<file path="config.mk">
export PLATFORM = ihp-sg13g2
export DESIGN_NAME = frequency_meter
export DESIGN_NICKNAME = d
export VERILOG_FILES = /design/src/rtl/frequency_meter_pkg.sv /design/src/rtl/frequency_meter_sync_edge_detect.sv /design/src/rtl/frequency_meter.sv
export SDC_FILE = /design/constraint.sdc
export NUM_CORES = 1
export LEC_CHECK = 0
export BUFFER_PORTS_ARGS = -buffer_cell sg13g2_buf_1
export CAP_MARGIN = 5
export CELL_PAD_IN_SITES_DETAIL_PLACEMENT = 0
export CELL_PAD_IN_SITES_GLOBAL_PLACEMENT = 2
export CORE_MARGIN = 20
export CORE_UTILIZATION = 41
export CTS_CLUSTER_SIZE = 6
export DETAILED_ROUTE_END_ITERATION = 8
export PLACE_DENSITY = 0.81
export SYNTH_ARGS = -nofsm -noshare
export SYNTH_HDL_FRONTEND = slang
export SYNTH_SLANG_ARGS = --single-unit
</file>
<file path="constraint.sdc">
create_clock -name CLOCK_10MHz -period 1.9 [get_ports CLOCK_10MHz]
set_input_delay 0.19 -clock CLOCK_10MHz [delete_from_list [all_inputs] [get_ports CLOCK_10MHz]]
set_output_delay 0.19 -clock CLOCK_10MHz [all_outputs]
set_load 0.02 [all_outputs]
</file>
<file path="src/rtl/frequency_meter_pkg.sv">
// Shared types and helpers for the frequency meter: FSM states, gate selection
// encoding and the gate-length calculation.
package frequency_meter_pkg;

    typedef enum logic [1:0] {
        IDLE,
        FLUSH,
        MEASURE
    } state_t;

    typedef enum logic [1:0] {
        GATE_1S    = 2'b00,
        GATE_100MS = 2'b01,
        GATE_10MS  = 2'b10,
        GATE_1MS   = 2'b11
    } gate_sel_t;

    // Gate length in master-clock cycles; clk_hz is always a constant, so each
    // branch folds to a literal and only the select mux remains.
    function automatic logic [31:0] gate_cycles(input int unsigned clk_hz, input gate_sel_t sel);
        case (sel)
            GATE_1S:    return clk_hz;
            GATE_100MS: return clk_hz / 10;
            GATE_10MS:  return clk_hz / 100;
            default:    return clk_hz / 1000;
        endcase
    endfunction

endpackage

</file>
<file path="src/rtl/frequency_meter_sync_edge_detect.sv">
// Brings an asynchronous input into the clock domain and emits a registered
// one-cycle pulse on each rising edge.
module sync_edge_detect #(
    parameter int SYNC_STAGES = 2
) (
    input  logic i_clock,
    input  logic i_reset,
    input  logic i_async,
    output logic o_rise
);

    logic [SYNC_STAGES-1:0] r_sync;
    logic                   r_prev;
    logic                   r_rise;

    always_ff @(posedge i_clock) begin
        if (i_reset) begin
            r_sync <= '0;
            r_prev <= 1'b0;
            r_rise <= 1'b0;
        end else begin
            r_sync <= {r_sync[SYNC_STAGES-2:0], i_async};
            r_prev <= r_sync[SYNC_STAGES-1];
            r_rise <= r_sync[SYNC_STAGES-1] & ~r_prev;
        end
    end

    assign o_rise = r_rise;

endmodule

</file>
<file path="src/rtl/frequency_meter.sv">
// Counts rising edges of an asynchronous input over back-to-back gate windows
// derived from the master clock and publishes one result per gate.
module frequency_meter
    import frequency_meter_pkg::*;
#(
    parameter int unsigned CLK_HZ      = 10_000_000,
    parameter int          CNT_W       = 24,
    parameter int          SYNC_STAGES = 2
) (
    input  logic             CLOCK_10MHz,
    input  logic             RESET,
    input  logic             ENABLE,
    input  logic [1:0]       GATE_SEL,
    input  logic             SIG_IN,
    output logic [CNT_W-1:0] COUNT,
    output logic [1:0]       RANGE,
    output logic             VALID,
    output logic             OVERFLOW,
    output logic             BUSY
);

    localparam int                 FLUSH_W    = $clog2(SYNC_STAGES + 1) + 1;
    localparam logic [FLUSH_W-1:0] FLUSH_LAST = FLUSH_W'(SYNC_STAGES);
    localparam logic [CNT_W-1:0]   CNT_MAX    = '1;

    state_t             r_state;
    gate_sel_t          r_sel;
    logic [31:0]        r_gateCnt;
    logic [31:0]        r_gateMax;
    logic [CNT_W-1:0]   r_edgeCnt;
    logic               r_sat;
    logic [FLUSH_W-1:0] r_flushCnt;

    logic               w_edge;
    logic               w_atMax;
    logic               w_gateEnd;
    logic [CNT_W-1:0]   w_cntNext;
    logic               w_satNext;
    logic [31:0]        w_gateMaxNext;

    sync_edge_detect #(
        .SYNC_STAGES(SYNC_STAGES)
    ) u_sync (
        .i_clock(CLOCK_10MHz),
        .i_reset(RESET),
        .i_async(SIG_IN),
        .o_rise (w_edge)
    );

    // Next edge count including this cycle's edge, pinned at full scale.
    assign w_atMax       = (r_edgeCnt == CNT_MAX);
    assign w_cntNext     = w_atMax ? CNT_MAX : r_edgeCnt + CNT_W'(w_edge);
    assign w_satNext     = r_sat | (w_edge & w_atMax);
    assign w_gateEnd     = (r_gateCnt == r_gateMax);
    assign w_gateMaxNext = gate_cycles(CLK_HZ, gate_sel_t'(GATE_SEL)) - 32'd1;

    always_ff @(posedge CLOCK_10MHz) begin
        if (RESET) begin
            r_state    <= IDLE;
            r_sel      <= GATE_1S;
            r_gateCnt  <= '0;
            r_gateMax  <= '0;
            r_edgeCnt  <= '0;
            r_sat      <= 1'b0;
            r_flushCnt <= '0;
            COUNT      <= '0;
            RANGE      <= 2'b00;
            VALID      <= 1'b0;
            OVERFLOW   <= 1'b0;
            BUSY       <= 1'b0;
        end else begin
            VALID <= 1'b0;
            case (r_state)
                IDLE: begin
                    r_gateCnt  <= '0;
                    r_edgeCnt  <= '0;
                    r_sat      <= 1'b0;
                    r_flushCnt <= '0;
                    BUSY       <= 1'b0;
                    if (ENABLE) r_state <= FLUSH;
                end
                FLUSH: begin
                    if (!ENABLE) begin
                        r_state    <= IDLE;
                        r_flushCnt <= '0;
                    end else if (r_flushCnt == FLUSH_LAST) begin
                        r_state   <= MEASURE;
                        r_sel     <= gate_sel_t'(GATE_SEL);
                        r_gateMax <= w_gateMaxNext;
                        r_gateCnt <= '0;
                        r_edgeCnt <= '0;
                        r_sat     <= 1'b0;
                        BUSY      <= 1'b1;
                    end else begin
                        r_flushCnt <= r_flushCnt + 1'b1;
                    end
                end
                MEASURE: begin
                    if (!ENABLE) begin
                        r_state   <= IDLE;
                        r_gateCnt <= '0;
                        r_edgeCnt <= '0;
                        r_sat     <= 1'b0;
                        BUSY      <= 1'b0;
                    end else if (w_gateEnd) begin
                        // Publish and roll straight into the next gate with no dead cycle.
                        COUNT     <= w_cntNext;
                        OVERFLOW  <= w_satNext;
                        RANGE     <= r_sel;
                        VALID     <= 1'b1;
                        r_sel     <= gate_sel_t'(GATE_SEL);
                        r_gateMax <= w_gateMaxNext;
                        r_gateCnt <= '0;
                        r_edgeCnt <= '0;
                        r_sat     <= 1'b0;
                    end else begin
                        r_gateCnt <= r_gateCnt + 32'd1;
                        r_edgeCnt <= w_cntNext;
                        r_sat     <= w_satNext;
                    end
                end
                default: r_state <= IDLE;
            endcase
        end
    end

endmodule
</file>
==> summary.txt, run 1 <==
Status
  – Status: finished, violations left
  – Failing checks: fanout limit

Placement
  – Buffers on Ports: 34
  – Cell Area, Placed: 12,000 sq um
  – Global placer's final weighted congestion: 0.460
  – Placed cell count: 853
  – Post-DP HPWL: 16.8 mm
  – Pre-CTS WS: 0.0919 ns

Setup path
  – Internal reg-to-reg setup slack: 0.20 ns
  – CP Max Fanout: 8
  – WP data required: 2.08 ns
  – Arrival @ worst endpoint: 1.88 ns
  – Crit path largest cell delay: 0.28 ns
  – Critical Path Source Type: flip-flop
  – CP endpoint kind: flip-flop
  – CP most frequent cell: nand3_1
  – Crit path cell chain: xor2_1 > nor4_1 > nand3_1 > or3_1 > buf_2 > buf_1 > nand4_1 > nand3_1
  – Setup CP Type: reg2reg
  – Slowest cell on crit path: or3_1

GRT
  – Gr usage total: 7.06%
  – Vias in the first global route: 5,545
  – First-pass GRT wire length: 34.7 mm
  – GRT overflow: 0
  – Initial antenna violation count: 0
  – Largest net degree at the start of global routing: 17

Synth
  – Main synth FF type: dfrbpq_1
  – Syn_area_per_cell: 15.7 sq um
  – Netlist cell types: 34
  – Yosys reg bits: 107
  – Ys Warns: 1
  – Mapped Area: 11,300 sq um
  – Cells after Synth: 722
  – Sequential area share after synthesis: 46.3%

Worst hold path
  – Hold WC Path Type: in2reg

Floorplan
  – Die width: 206 um
  – Tap cell count: 0
  – Row count: 43
  – Core area: 26,900 sq um
  – Die area: 42,500 sq um
  – Die H: 206 um
  – IO Pins: 35
  – Starting Density: 42.1%

Timing
  – Max-slew headroom: 86.5%
  – Final WS setup: 0.196 ns
  – Max-fanout violation count: 1
  – Slew @ Worst Pin: 0.338 ns
  – Final setup violation count: 0
  – Setup_tns: 0 ns
  – Period utilisation layout: 89.7%
  – Final Skew: 0.00344 ns
  – RSZ-0062 raised after global routing: false
  – Fmax: 587 MHz
  – Final Hold Viols: 0
  – Max-slew violations: 0
  – Worst hold margin: 0.0422 ns
  – Post-layout min period: 1.70 ns

Clocking
  – Worst-skew pair later-pin latency: 0.30 ns
  – Total CTS buffers: 17
  – Clock Sink Count: 107
  – Clock Path Buffers: 2
  – CTS tree: done
  – Hold_buf cts: 0
  – CTS H-Tree Depth: 4
  – Clock transition at the registers of the reported paths: 0.03 ns
  – CTS root buf: buf_8

Routing
  – WL Metal2: 12.0 mm
  – Router iterations before antenna repair: 4
  – Metal3 wire length: 8.83 mm
  – Top Metal Used: Metal4
  – First DRT Iteration DRCs: 230
  – DRC violations left: 0
  – Wire length per cell: 24.5 um
  – Via Count: 5,252
  – Final WL: 21.4 mm
  – Routed Antenna Nets: 0
  – Drt via density: 6.00
  – DR WL Metal4: 594 um

Finish
  – Commonest non-fill, non-tap cells in the layout: 107 x dfrbpq_1, 107 x tiehi, 87 x buf_1
  – P&R area growth vs syn: 13.2%
  – Post-route cell area: 12,800 sq um
  – Share of cells above drive strength 1: 4.11%
  – Final cell count without fillers: 875
  – Fill cells: 1,631
  – Seq. cell area: 5240 sq um
  – Antenna diodes: 0
  – Multi-input gate area: 5150 sq um
  – Nets@finish: 878

Power
  – Net Sw Frac: 14.4%
  – Peak supply drop: 35,200 uV
  – Internal Power: 0.00434 W
  – Leakage: 926 nW
  – Comb power frac: 1.6%
  – Power Density: 395 nW/um^2
  – Clock power share: 38.2%
  – Sequential Power Share: 60.2%
  – Switch Pwr: 0.000729 W

Run
  – Max Cap Viol: 0
[per-layer routing]
| layer | track usage, % | vias to the layer above |
|---|---|---|
| Metal5 | 0 | - |
| Metal4 | 0.201 | 0 |
| Metal3 | 10.6 | 89 |
| Metal2 | 18.4 | 2395 |
| Metal1 | - | 2768 |
[critical path, delay by kind of cell (launching register included)]
kind,cells,cell delay [ns]
xor+xnor,1,0.13
simple gates,5,0.90
buf+inv,2,0.30
flops,1,0.25
[power by group through the flow]
stage	clock (W)	sequential, W	combinational (W)
after floorplan	0	0.00308	0.0000593
after global placement	0	0.00308	0.0000787
after detailed placement	0	0.00308	0.0000792
after CTS	0.00198	0.00305	0.0000791
after global routing	0.00205	0.00305	0.0000937
final	0.00194	0.00305	0.0000810
[per-stage QoR]
stage	total power [W]	utilization [%]
floorplan	0.00314	-
global placement	0.00316	44.7
detailed placement	0.00316	44.7
CTS	0.00511	47.6
global route	0.00520	47.7
finish	0.00507	47.7
[sequential cells by signal, indices dropped and copies added (netlist names)]
name,cells
COUNT,24
u_sync.r_prev,1
BUSY,1
u_sync.o_rise,1
r_flushCnt,3
VALID,1
OVERFLOW,1
r_state,2
u_sync.r_sync,2
r_gateCnt,32
r_edgeCnt,24
r_gateMax,10
r_sel,2
RANGE,2
r_sat,1
[kinds of logic (layout without fill, tap and decap cells)]
logic type	after synthesis	count (layout)	synth area share, %
AOI/OAI and AO/OA	84	84	7.23
xor gates and xnor gates	37	37	4.74
buffers and inverters	95	142	8.28
DFF	107	107	46.3
muxes	13	13	2.08
other	1	107	0.0641
and+or+nand+nor	385	385	31.3
[cells in the mapped netlist (all sizes together), types with 4 or more instances]
library cell | instances | share of area, %
inv | 21 | 1.0
a21o | 4 | 0.45
nor2 | 63 | 4.0
nand3 | 52 | 4.2
nand2 | 79 | 5.1
or4 | 7 | 0.90
a21oi | 28 | 2.3
and3 | 10 | 1.1
or2 | 5 | 0.40
nor4 | 19 | 2.0
xnor2 | 21 | 2.7
nor3 | 45 | 3.7
xor2 | 16 | 2.1
nand4 | 31 | 3.0
a22oi | 15 | 1.4
buf | 74 | 7.3
nand2b | 8 | 0.64
nor2b | 24 | 1.9
and4 | 10 | 1.3
and2 | 17 | 1.4
or3 | 11 | 1.2
dfrbpq | 107 | 46
mux2 | 13 | 2.1
nand3b | 4 | 0.45
o21ai | 35 | 2.8
[worst paths after layout]
kind | startpoint | endpoint | cells past startpoint
hold reg to reg | u_sync.r_prev | u_sync.o_rise | 1
setup / recovery | r_gateCnt[4] | r_edgeCnt[6] | 8
hold / removal | SIG_IN | u_sync.r_sync[0] | 2
setup reg to reg | r_gateCnt[4] | r_edgeCnt[6] | 8
[area by class of cell]
class / count / share of cell area [%]
repair buffers: 99 / 5.97
inverters: 21 / 0.891
tie cells: 107 / 6.05
flip-flops and latches: 107 / 40.9
clock inverters: 5 / 0.212
multi-input cells: 519 / 40.2
clock buffers: 17 / 5.84
[timing repair]
action	in CTS	in global routing
hold endpoints to repair	0	0
endpoints found under the setup margin	0	29
resized for setup	0	1
setup buffers	0	0
(Power assumes the default switching activity.)
==> run 2: changes to the inputs <==
--- a/config.mk
+++ b/config.mk
@@ -5,7 +5,7 @@
 export SDC_FILE = /design/constraint.sdc
 export NUM_CORES = 1
 export LEC_CHECK = 0
-export BUFFER_PORTS_ARGS = -buffer_cell sg13g2_buf_1
+export BUFFER_PORTS_ARGS = -buffer_cell sg13g2_buf_2
 export CAP_MARGIN = 5
 export CELL_PAD_IN_SITES_DETAIL_PLACEMENT = 0
 export CELL_PAD_IN_SITES_GLOBAL_PLACEMENT = 2
==> run 2 against run 1 <==
  * The run still ends with fanout limit unresolved
  * Via count shrank 0.95%
  * Design area grew 0.24%
  * Register-to-register slack barely moved
  * Maximum frequency hardly changed
  * Largest power group unchanged
  * Non-clock buffer count down 1
  * Routed wire length fell by 0.54%
  * Clock-buffer cell count unchanged
  * Sequential share of layout area shrank 0.098 points
  * Largest cell class unchanged
==> summary.txt, run 2 (synthesis results as in run 1) <==
Setup path
  – Crit path cell chain: and4_1 > mux2_1 > nand3_1 > or4_1 > buf_2 > buf_1 > nor3_1 > nor3_1
  – Critical R2R Launch: r_gateCnt[20]
  – Internal reg-to-reg setup slack: 0.20 ns
  – Setup CP Type: reg2reg
  – Arrival @ worst endpoint: 1.88 ns
  – Critical Path Source: r_gateCnt[20]
  – R2R cell count: 8
  – Crit path largest cell delay: 0.29 ns
  – CP endpoint kind: flip-flop
  – WP data required: 2.08 ns
  – CP Max Fanout: 8
  – FF-to-FF End: COUNT[12]
  – Slowest cell on crit path: or4_1
  – Critical Path Source Type: flip-flop
  – CP most frequent cell: nor3_1

GRT
  – GRT overflow: 0
  – Vias in the first global route: 5,200
  – Initial antenna violation count: 0
  – Gr usage total: 6.80%
  – First-pass GRT wire length: 33.3 mm
  – Largest net degree at the start of global routing: 17

Power
  – Peak supply drop: 5030 uV
  – Power Density: 395 nW/um^2
  – Leakage: 931 nW

Status
  – Failing checks: fanout limit
  – Status: finished, violations left

Routing
  – Final WL: 21.3 mm
  – Drt via density: 5.95
  – Router iterations before antenna repair: 4
  – First DRT Iteration DRCs: 282
  – DRC violations left: 0
  – Wire length per cell: 24.4 um
  – Via Count: 5,202
  – Routed Antenna Nets: 0

Finish
  – Nets@finish: 877
  – Share of cells above drive strength 1: 7.78%
  – Fill cells: 1,621
  – Commonest non-fill, non-tap cells in the layout: 107 x dfrbpq_1, 107 x tiehi, 78 x nand2_1
  – Number of flip-flops in the largest register: 32
  – P&R area growth vs syn: 13.5%
  – Post-route cell area: 12,900 sq um
  – Regs by FF count: r_gateCnt (32), COUNT (24), r_edgeCnt (24)
  – Antenna diodes: 0
  – Final cell count without fillers: 874
  – Biggest register: r_gateCnt

Worst hold path
  – Hold WC Path Type: in2reg
  – Cell count of the worst hold path: 2
  – Worst hold start: SIG_IN
  – Hold EP: u_sync.r_sync[0]

Floorplan
  – Die H: 206 um
  – Core area: 26,900 sq um
  – Starting Density: 42.1%
  – Die width: 206 um
  – Tap cell count: 0
  – Die area: 42,500 sq um
  – IO Pins: 35
  – Row count: 43

Timing
  – Slew @ Worst Pin: 0.367 ns
  – Final setup violation count: 0
  – Final Skew: 0.00253 ns
  – Post-layout min period: 1.70 ns
  – Period utilisation layout: 89.7%
  – Max-fanout violation count: 1
  – Max-slew headroom: 85.4%
  – Final Hold Viols: 0
  – Fmax: 587 MHz
  – Setup_tns: 0 ns
  – RSZ-0062 raised after global routing: false
  – Max-slew violations: 0

Clocking
  – Worst-skew pair later-pin latency: 0.30 ns
  – CTS root buf: buf_8
  – Clock Sink Count: 107
  – Total CTS buffers: 17
  – Clock transition at the registers of the reported paths: 0.03 ns
  – CTS tree: done
  – Clock Path Buffers: 2
  – CTS H-Tree Depth: 4

Placement
  – Cell Area, Placed: 12,100 sq um
  – Placed cell count: 852
  – Buffers on Ports: 34
  – Post-DP HPWL: 16.4 mm
  – Global placer's final weighted congestion: 0.460

Run
  – Max Cap Viol: 0
==> run 2: changes by cell type in the layout (fill, tap and decap cells not counted), sizes merged <==
cell  change
buf       -1
==> run 2: final cells by class <==
| type | count | area, sq um | share of cell area [%] |
|---|---|---|---|
| multi-input combinational | 519 | 5150 | 40.1 |
| tie | 107 | 777 | 6.04 |
| timing repair buffer | 98 | 797 | 6.19 |
| inverter | 21 | 114 | 0.889 |
| sequential | 107 | 5240 | 40.8 |
| clock inverter | 5 | 27.2 | 0.212 |
| clock buffer | 17 | 749 | 5.83 |
==> run 2: worst max-delay path, delay by kind of cell (launching register included) <==
kind | cells | cell delay, ns
simple gates | 5 | 0.89
buf+inv | 2 | 0.32
flops | 1 | 0.26
mux | 1 | 0.11
==> run 2: worst max path at each step <==
| stage | endpoint | slack (ns) | cells after the start |
|---|---|---|---|
| 6_report | COUNT[12] | 0.20 | 8 |
| 2_1_floorplan | r_gateMax[13] | 0.52 | 9 |
| 3_3_place_gp | COUNT[15] | 0.19 | 9 |
| 3_5_place_dp | COUNT[12] | 0.15 | 8 |
| 5_1_grt | COUNT[12] | 0.002 | 8 |
| 4_1_cts | COUNT[12] | 0.14 | 8 |
==> run 2: what timing repair did <==
item,CTS,global route
setup buffers,0,0
endpoints found under the hold margin,0,0
hold buffers,0,0
setup endpoints to repair,0,3
resized for setup,0,1
==> run 2: routing by layer <==
| metal | wire [um] | vias up | track usage, % |
|---|---|---|---|
| Metal4 | 377 | 2 | 0 |
| Metal1 | - | 2767 | - |
| Metal5 | 5 | - | 0 |
| Metal2 | 12100 | 2342 | 17.9 |
| Metal3 | 8800 | 91 | 10.2 |
==> run 2: power breakdown <==
| group | switching [W] | internal (W) | total [W] |
|---|---|---|---|
| sequential | 0.00000181 | 0.00305 | 0.00305 |
| combinational | 0.0000618 | 0.0000180 | 0.0000799 |
| clock | 0.000671 | 0.00127 | 0.00194 |
| total | 0.000735 | 0.00434 | 0.00508 |
==> run 2: through the flow <==
stage	setup slack, ns	util [%]	total power, W	hold slack (ns)
2_1_floorplan	0.516	-	0.00314	0.214
3_3_place_gp	0.192	44.8	0.00316	0.220
3_5_place_dp	0.145	44.8	0.00316	0.224
4_1_cts	0.140	47.7	0.00511	0.0302
5_1_grt	0.00225	47.8	0.00520	0.0236
6_report	0.196	47.8	0.00508	0.0496
==> run 3: changes to the inputs <==
--- a/config.mk
+++ b/config.mk
@@ -10,10 +10,11 @@
 export CELL_PAD_IN_SITES_DETAIL_PLACEMENT = 0
 export CELL_PAD_IN_SITES_GLOBAL_PLACEMENT = 2
 export CORE_MARGIN = 20
-export CORE_UTILIZATION = 41
+export CORE_UTILIZATION = 35
 export CTS_CLUSTER_SIZE = 6
 export DETAILED_ROUTE_END_ITERATION = 8
-export PLACE_DENSITY = 0.81
+export PLACE_DENSITY = 0.7
 export SYNTH_ARGS = -nofsm -noshare
 export SYNTH_HDL_FRONTEND = slang
+export SYNTH_HIERARCHICAL = 1
 export SYNTH_SLANG_ARGS = --single-unit
==> run 3 against run 2 <==
  * The run still ends with fanout limit unresolved
  * Die area rose by 11%
  * Via count decreased by 4.4%
  * Combinational power increased by 94%
  * Final cell count shrank 3.4%
  * Worst hold slack better by 0.0044 ns
  * Area after synthesis decreased by 2.4%
  * Critical path type unchanged
  * Critical endpoint is now r_gateCnt[18]
==> summary.txt, run 3 <==
Finish
  – Antenna diodes: 0
  – Post-route cell area: 12,600 sq um
  – Nets@finish: 847
  – Biggest register: r_gateCnt
  – Regs by FF count: r_gateCnt (32), COUNT (24), r_edgeCnt (24)
  – Final cell count without fillers: 844
  – Commonest non-fill, non-tap cells in the layout: 107 x dfrbpq_1, 107 x tiehi, 63 x nor2_1
  – Number of flip-flops in the largest register: 32
  – Share of cells above drive strength 1: 9.60%
  – P&R area growth vs syn: 13.7%

Synth
  – Yosys reg bits: 107
  – Top cells by count, synth: 107 x dfrbpq_1, 63 x nor2_1, 57 x o21ai_1, 56 x nand2_1, 48 x a21oi_1
  – Most frequent cell after synthesis: dfrbpq_1
  – Post-synth top area share: 47.4%
  – Mapped Area: 11,100 sq um
  – Main synth FF type: dfrbpq_1
  – Sequential area share after synthesis: 47.4%
  – Netlist cell types: 35
  – Cells after Synth: 681
  – Ys Warns: 4
  – Largest cells by area after synthesis: dfrbpq_1 47%, o21ai_1 4.7%, nor2_1 4.1%
  – Syn_area_per_cell: 16.2 sq um
  – Synth area leader: dfrbpq_1

Worst hold path
  – Cell count of the worst hold path: 2
  – Hold WC Path Type: in2reg

Timing
  – Fmax: 580 MHz
  – RSZ-0062 raised after global routing: false
  – Setup_tns: 0 ns
  – Max-slew headroom: 83.1%
  – Final setup violation count: 0
  – Max-fanout violation count: 1
  – Final Skew: 0.00398 ns
  – Slew @ Worst Pin: 0.423 ns
  – Max-slew violations: 0
  – Final Hold Viols: 0
  – Period utilisation layout: 90.7%
  – Post-layout min period: 1.72 ns

GRT
  – Largest net degree at the start of global routing: 17
  – Gr usage total: 6.19%
  – GRT overflow: 0
  – Initial antenna violation count: 0
  – Vias in the first global route: 5,200
  – First-pass GRT wire length: 34.1 mm

Floorplan
  – Row count: 46
  – Die width: 218 um
  – IO Pins: 35
  – Starting Density: 35.9%
  – Die area: 47,400 sq um
  – Core area: 30,800 sq um
  – Die H: 218 um
  – Tap cell count: 0

Clocking
  – Clock Path Buffers: 2
  – Post-CTS setup buffer count: 0
  – Clock Sink Count: 107
  – Total CTS buffers: 17
  – CTS root buf: buf_8
  – CTS tree: done
  – CTS H-Tree Depth: 4
  – Resized cells post-CTS: 0
  – Clock transition at the registers of the reported paths: 0.03 ns
  – Worst-skew pair later-pin latency: 0.30 ns
  – Hold_buf cts: 0

Status
  – Status: finished, violations left
  – Failing checks: fanout limit

Setup path
  – Setup CP Type: reg2reg
  – Crit path cell chain: nand4_1 > buf_1 > nor4_2 > nand4_1 > or3_1 > a21oi_1 > a21o_1
  – Crit path largest cell delay: 0.31 ns
  – Top delay family on crit path: simple AND/OR/NAND/NOR gates
  – CP most frequent cell: nand4_1
  – Critical path depth: 7
  – R2R cell count: 7
  – Critical Path Source Type: flip-flop
  – CP endpoint kind: flip-flop
  – Crit path buf inv count: 1
  – Arrival @ worst endpoint: 1.91 ns
  – CP Max Fanout: 8
  – WP data required: 2.09 ns
  – Slowest cell on crit path: nor4_2

Routing
  – DRC violations left: 0
  – Via Count: 4,972
  – Wire length per cell: 25.3 um
  – Router iterations before antenna repair: 5
  – First DRT Iteration DRCs: 192
  – Final WL: 21.4 mm
  – Drt via density: 5.89
  – Routed Antenna Nets: 0

Power
  – Peak supply drop: 8680 uV
  – Power Density: 412 nW/um^2
  – Leakage: 1180 nW

Placement
  – Global placer's final weighted congestion: 0.503
  – Buffers on Ports: 34
  – Post-DP HPWL: 16.8 mm
  – Cell Area, Placed: 11,800 sq um
  – Placed cell count: 822

Run
  – Max Cap Viol: 0
==> run 3: cell types whose count changed in the layout (fill, tap and decap cells not counted), moves of 12 or more <==
cell | before | now
a21oi_1 | 27 | 48
mux2_1 | 13 | 1
nand2_1 | 78 | 56
nand3_1 | 52 | 35
nor4_2 | 3 | 15
o21ai_1 | 35 | 57
==> run 3: cells by family (layout without fill, tap and decap cells) <==
family	Yosys count	count (layout)	share of synthesized area [%]
buf+inv	89	147	8.73
mux	1	1	0.164
flops	107	107	47.4
xor+xnor	28	28	3.68
simple gates	318	318	27.8
compound gates	136	136	12.1
other cells	2	107	0.131
==> run 3: layout make-up <==
type                    count  area [sq um]
repair buffers             96           778
tie cells                 107           777
fillers                  1964         18200
flip-flops and latches    107          5240
clock inverters             5          27.2
inverters                  29           158
clock buffers              17           749
multi-input cells         483          4830
==> run 3: through the flow <==
| step | setup WS, ns | hold WS [ns] | utilization [%] | total power, W |
|---|---|---|---|---|
| 2_1_floorplan | 0.601 | 0.214 | - | 0.00323 |
| 3_3_place_gp | 0.225 | 0.219 | 38.3 | 0.00327 |
| 3_5_place_dp | 0.210 | 0.222 | 38.3 | 0.00327 |
| 4_1_cts | 0.194 | 0.0412 | 40.8 | 0.00523 |
| 5_1_grt | 0.0378 | 0.0340 | 40.8 | 0.00533 |
| 6_report | 0.176 | 0.0540 | 40.8 | 0.00518 |
==> run 3: per-layer routing <==
layer | up-vias | wire length, um | part of all wire (%) | GRT usage (%)
Metal4 | 2 | 265 | 1.2 | 0.120
Metal3 | 50 | 10700 | 50 | 11.2
Metal5 | - | 28 | 0.13 | 0
Metal2 | 2247 | 10400 | 49 | 13.7
Metal1 | 2673 | - | - | -
==> run 3: worst paths after layout <==
| check | startpoint | endpoint | slack, ns |
|---|---|---|---|
| worst max-delay path | r_gateCnt[1] | r_gateCnt[18] | 0.18 |
| worst max register to register | r_gateCnt[1] | r_gateCnt[18] | 0.18 |
| worst min-delay path | SIG_IN | u_sync/r_sync[0] | 0.05 |
| worst min register to register | u_sync/r_prev | u_sync/o_rise | 0.23 |
==> run 3: power breakdown <==
group	internal [W]	total, W	switching, W
Combinational	0.0000456	0.000155	0.000109
Sequential	0.00308	0.00309	0.0000116
Clock	0.00127	0.00194	0.000670
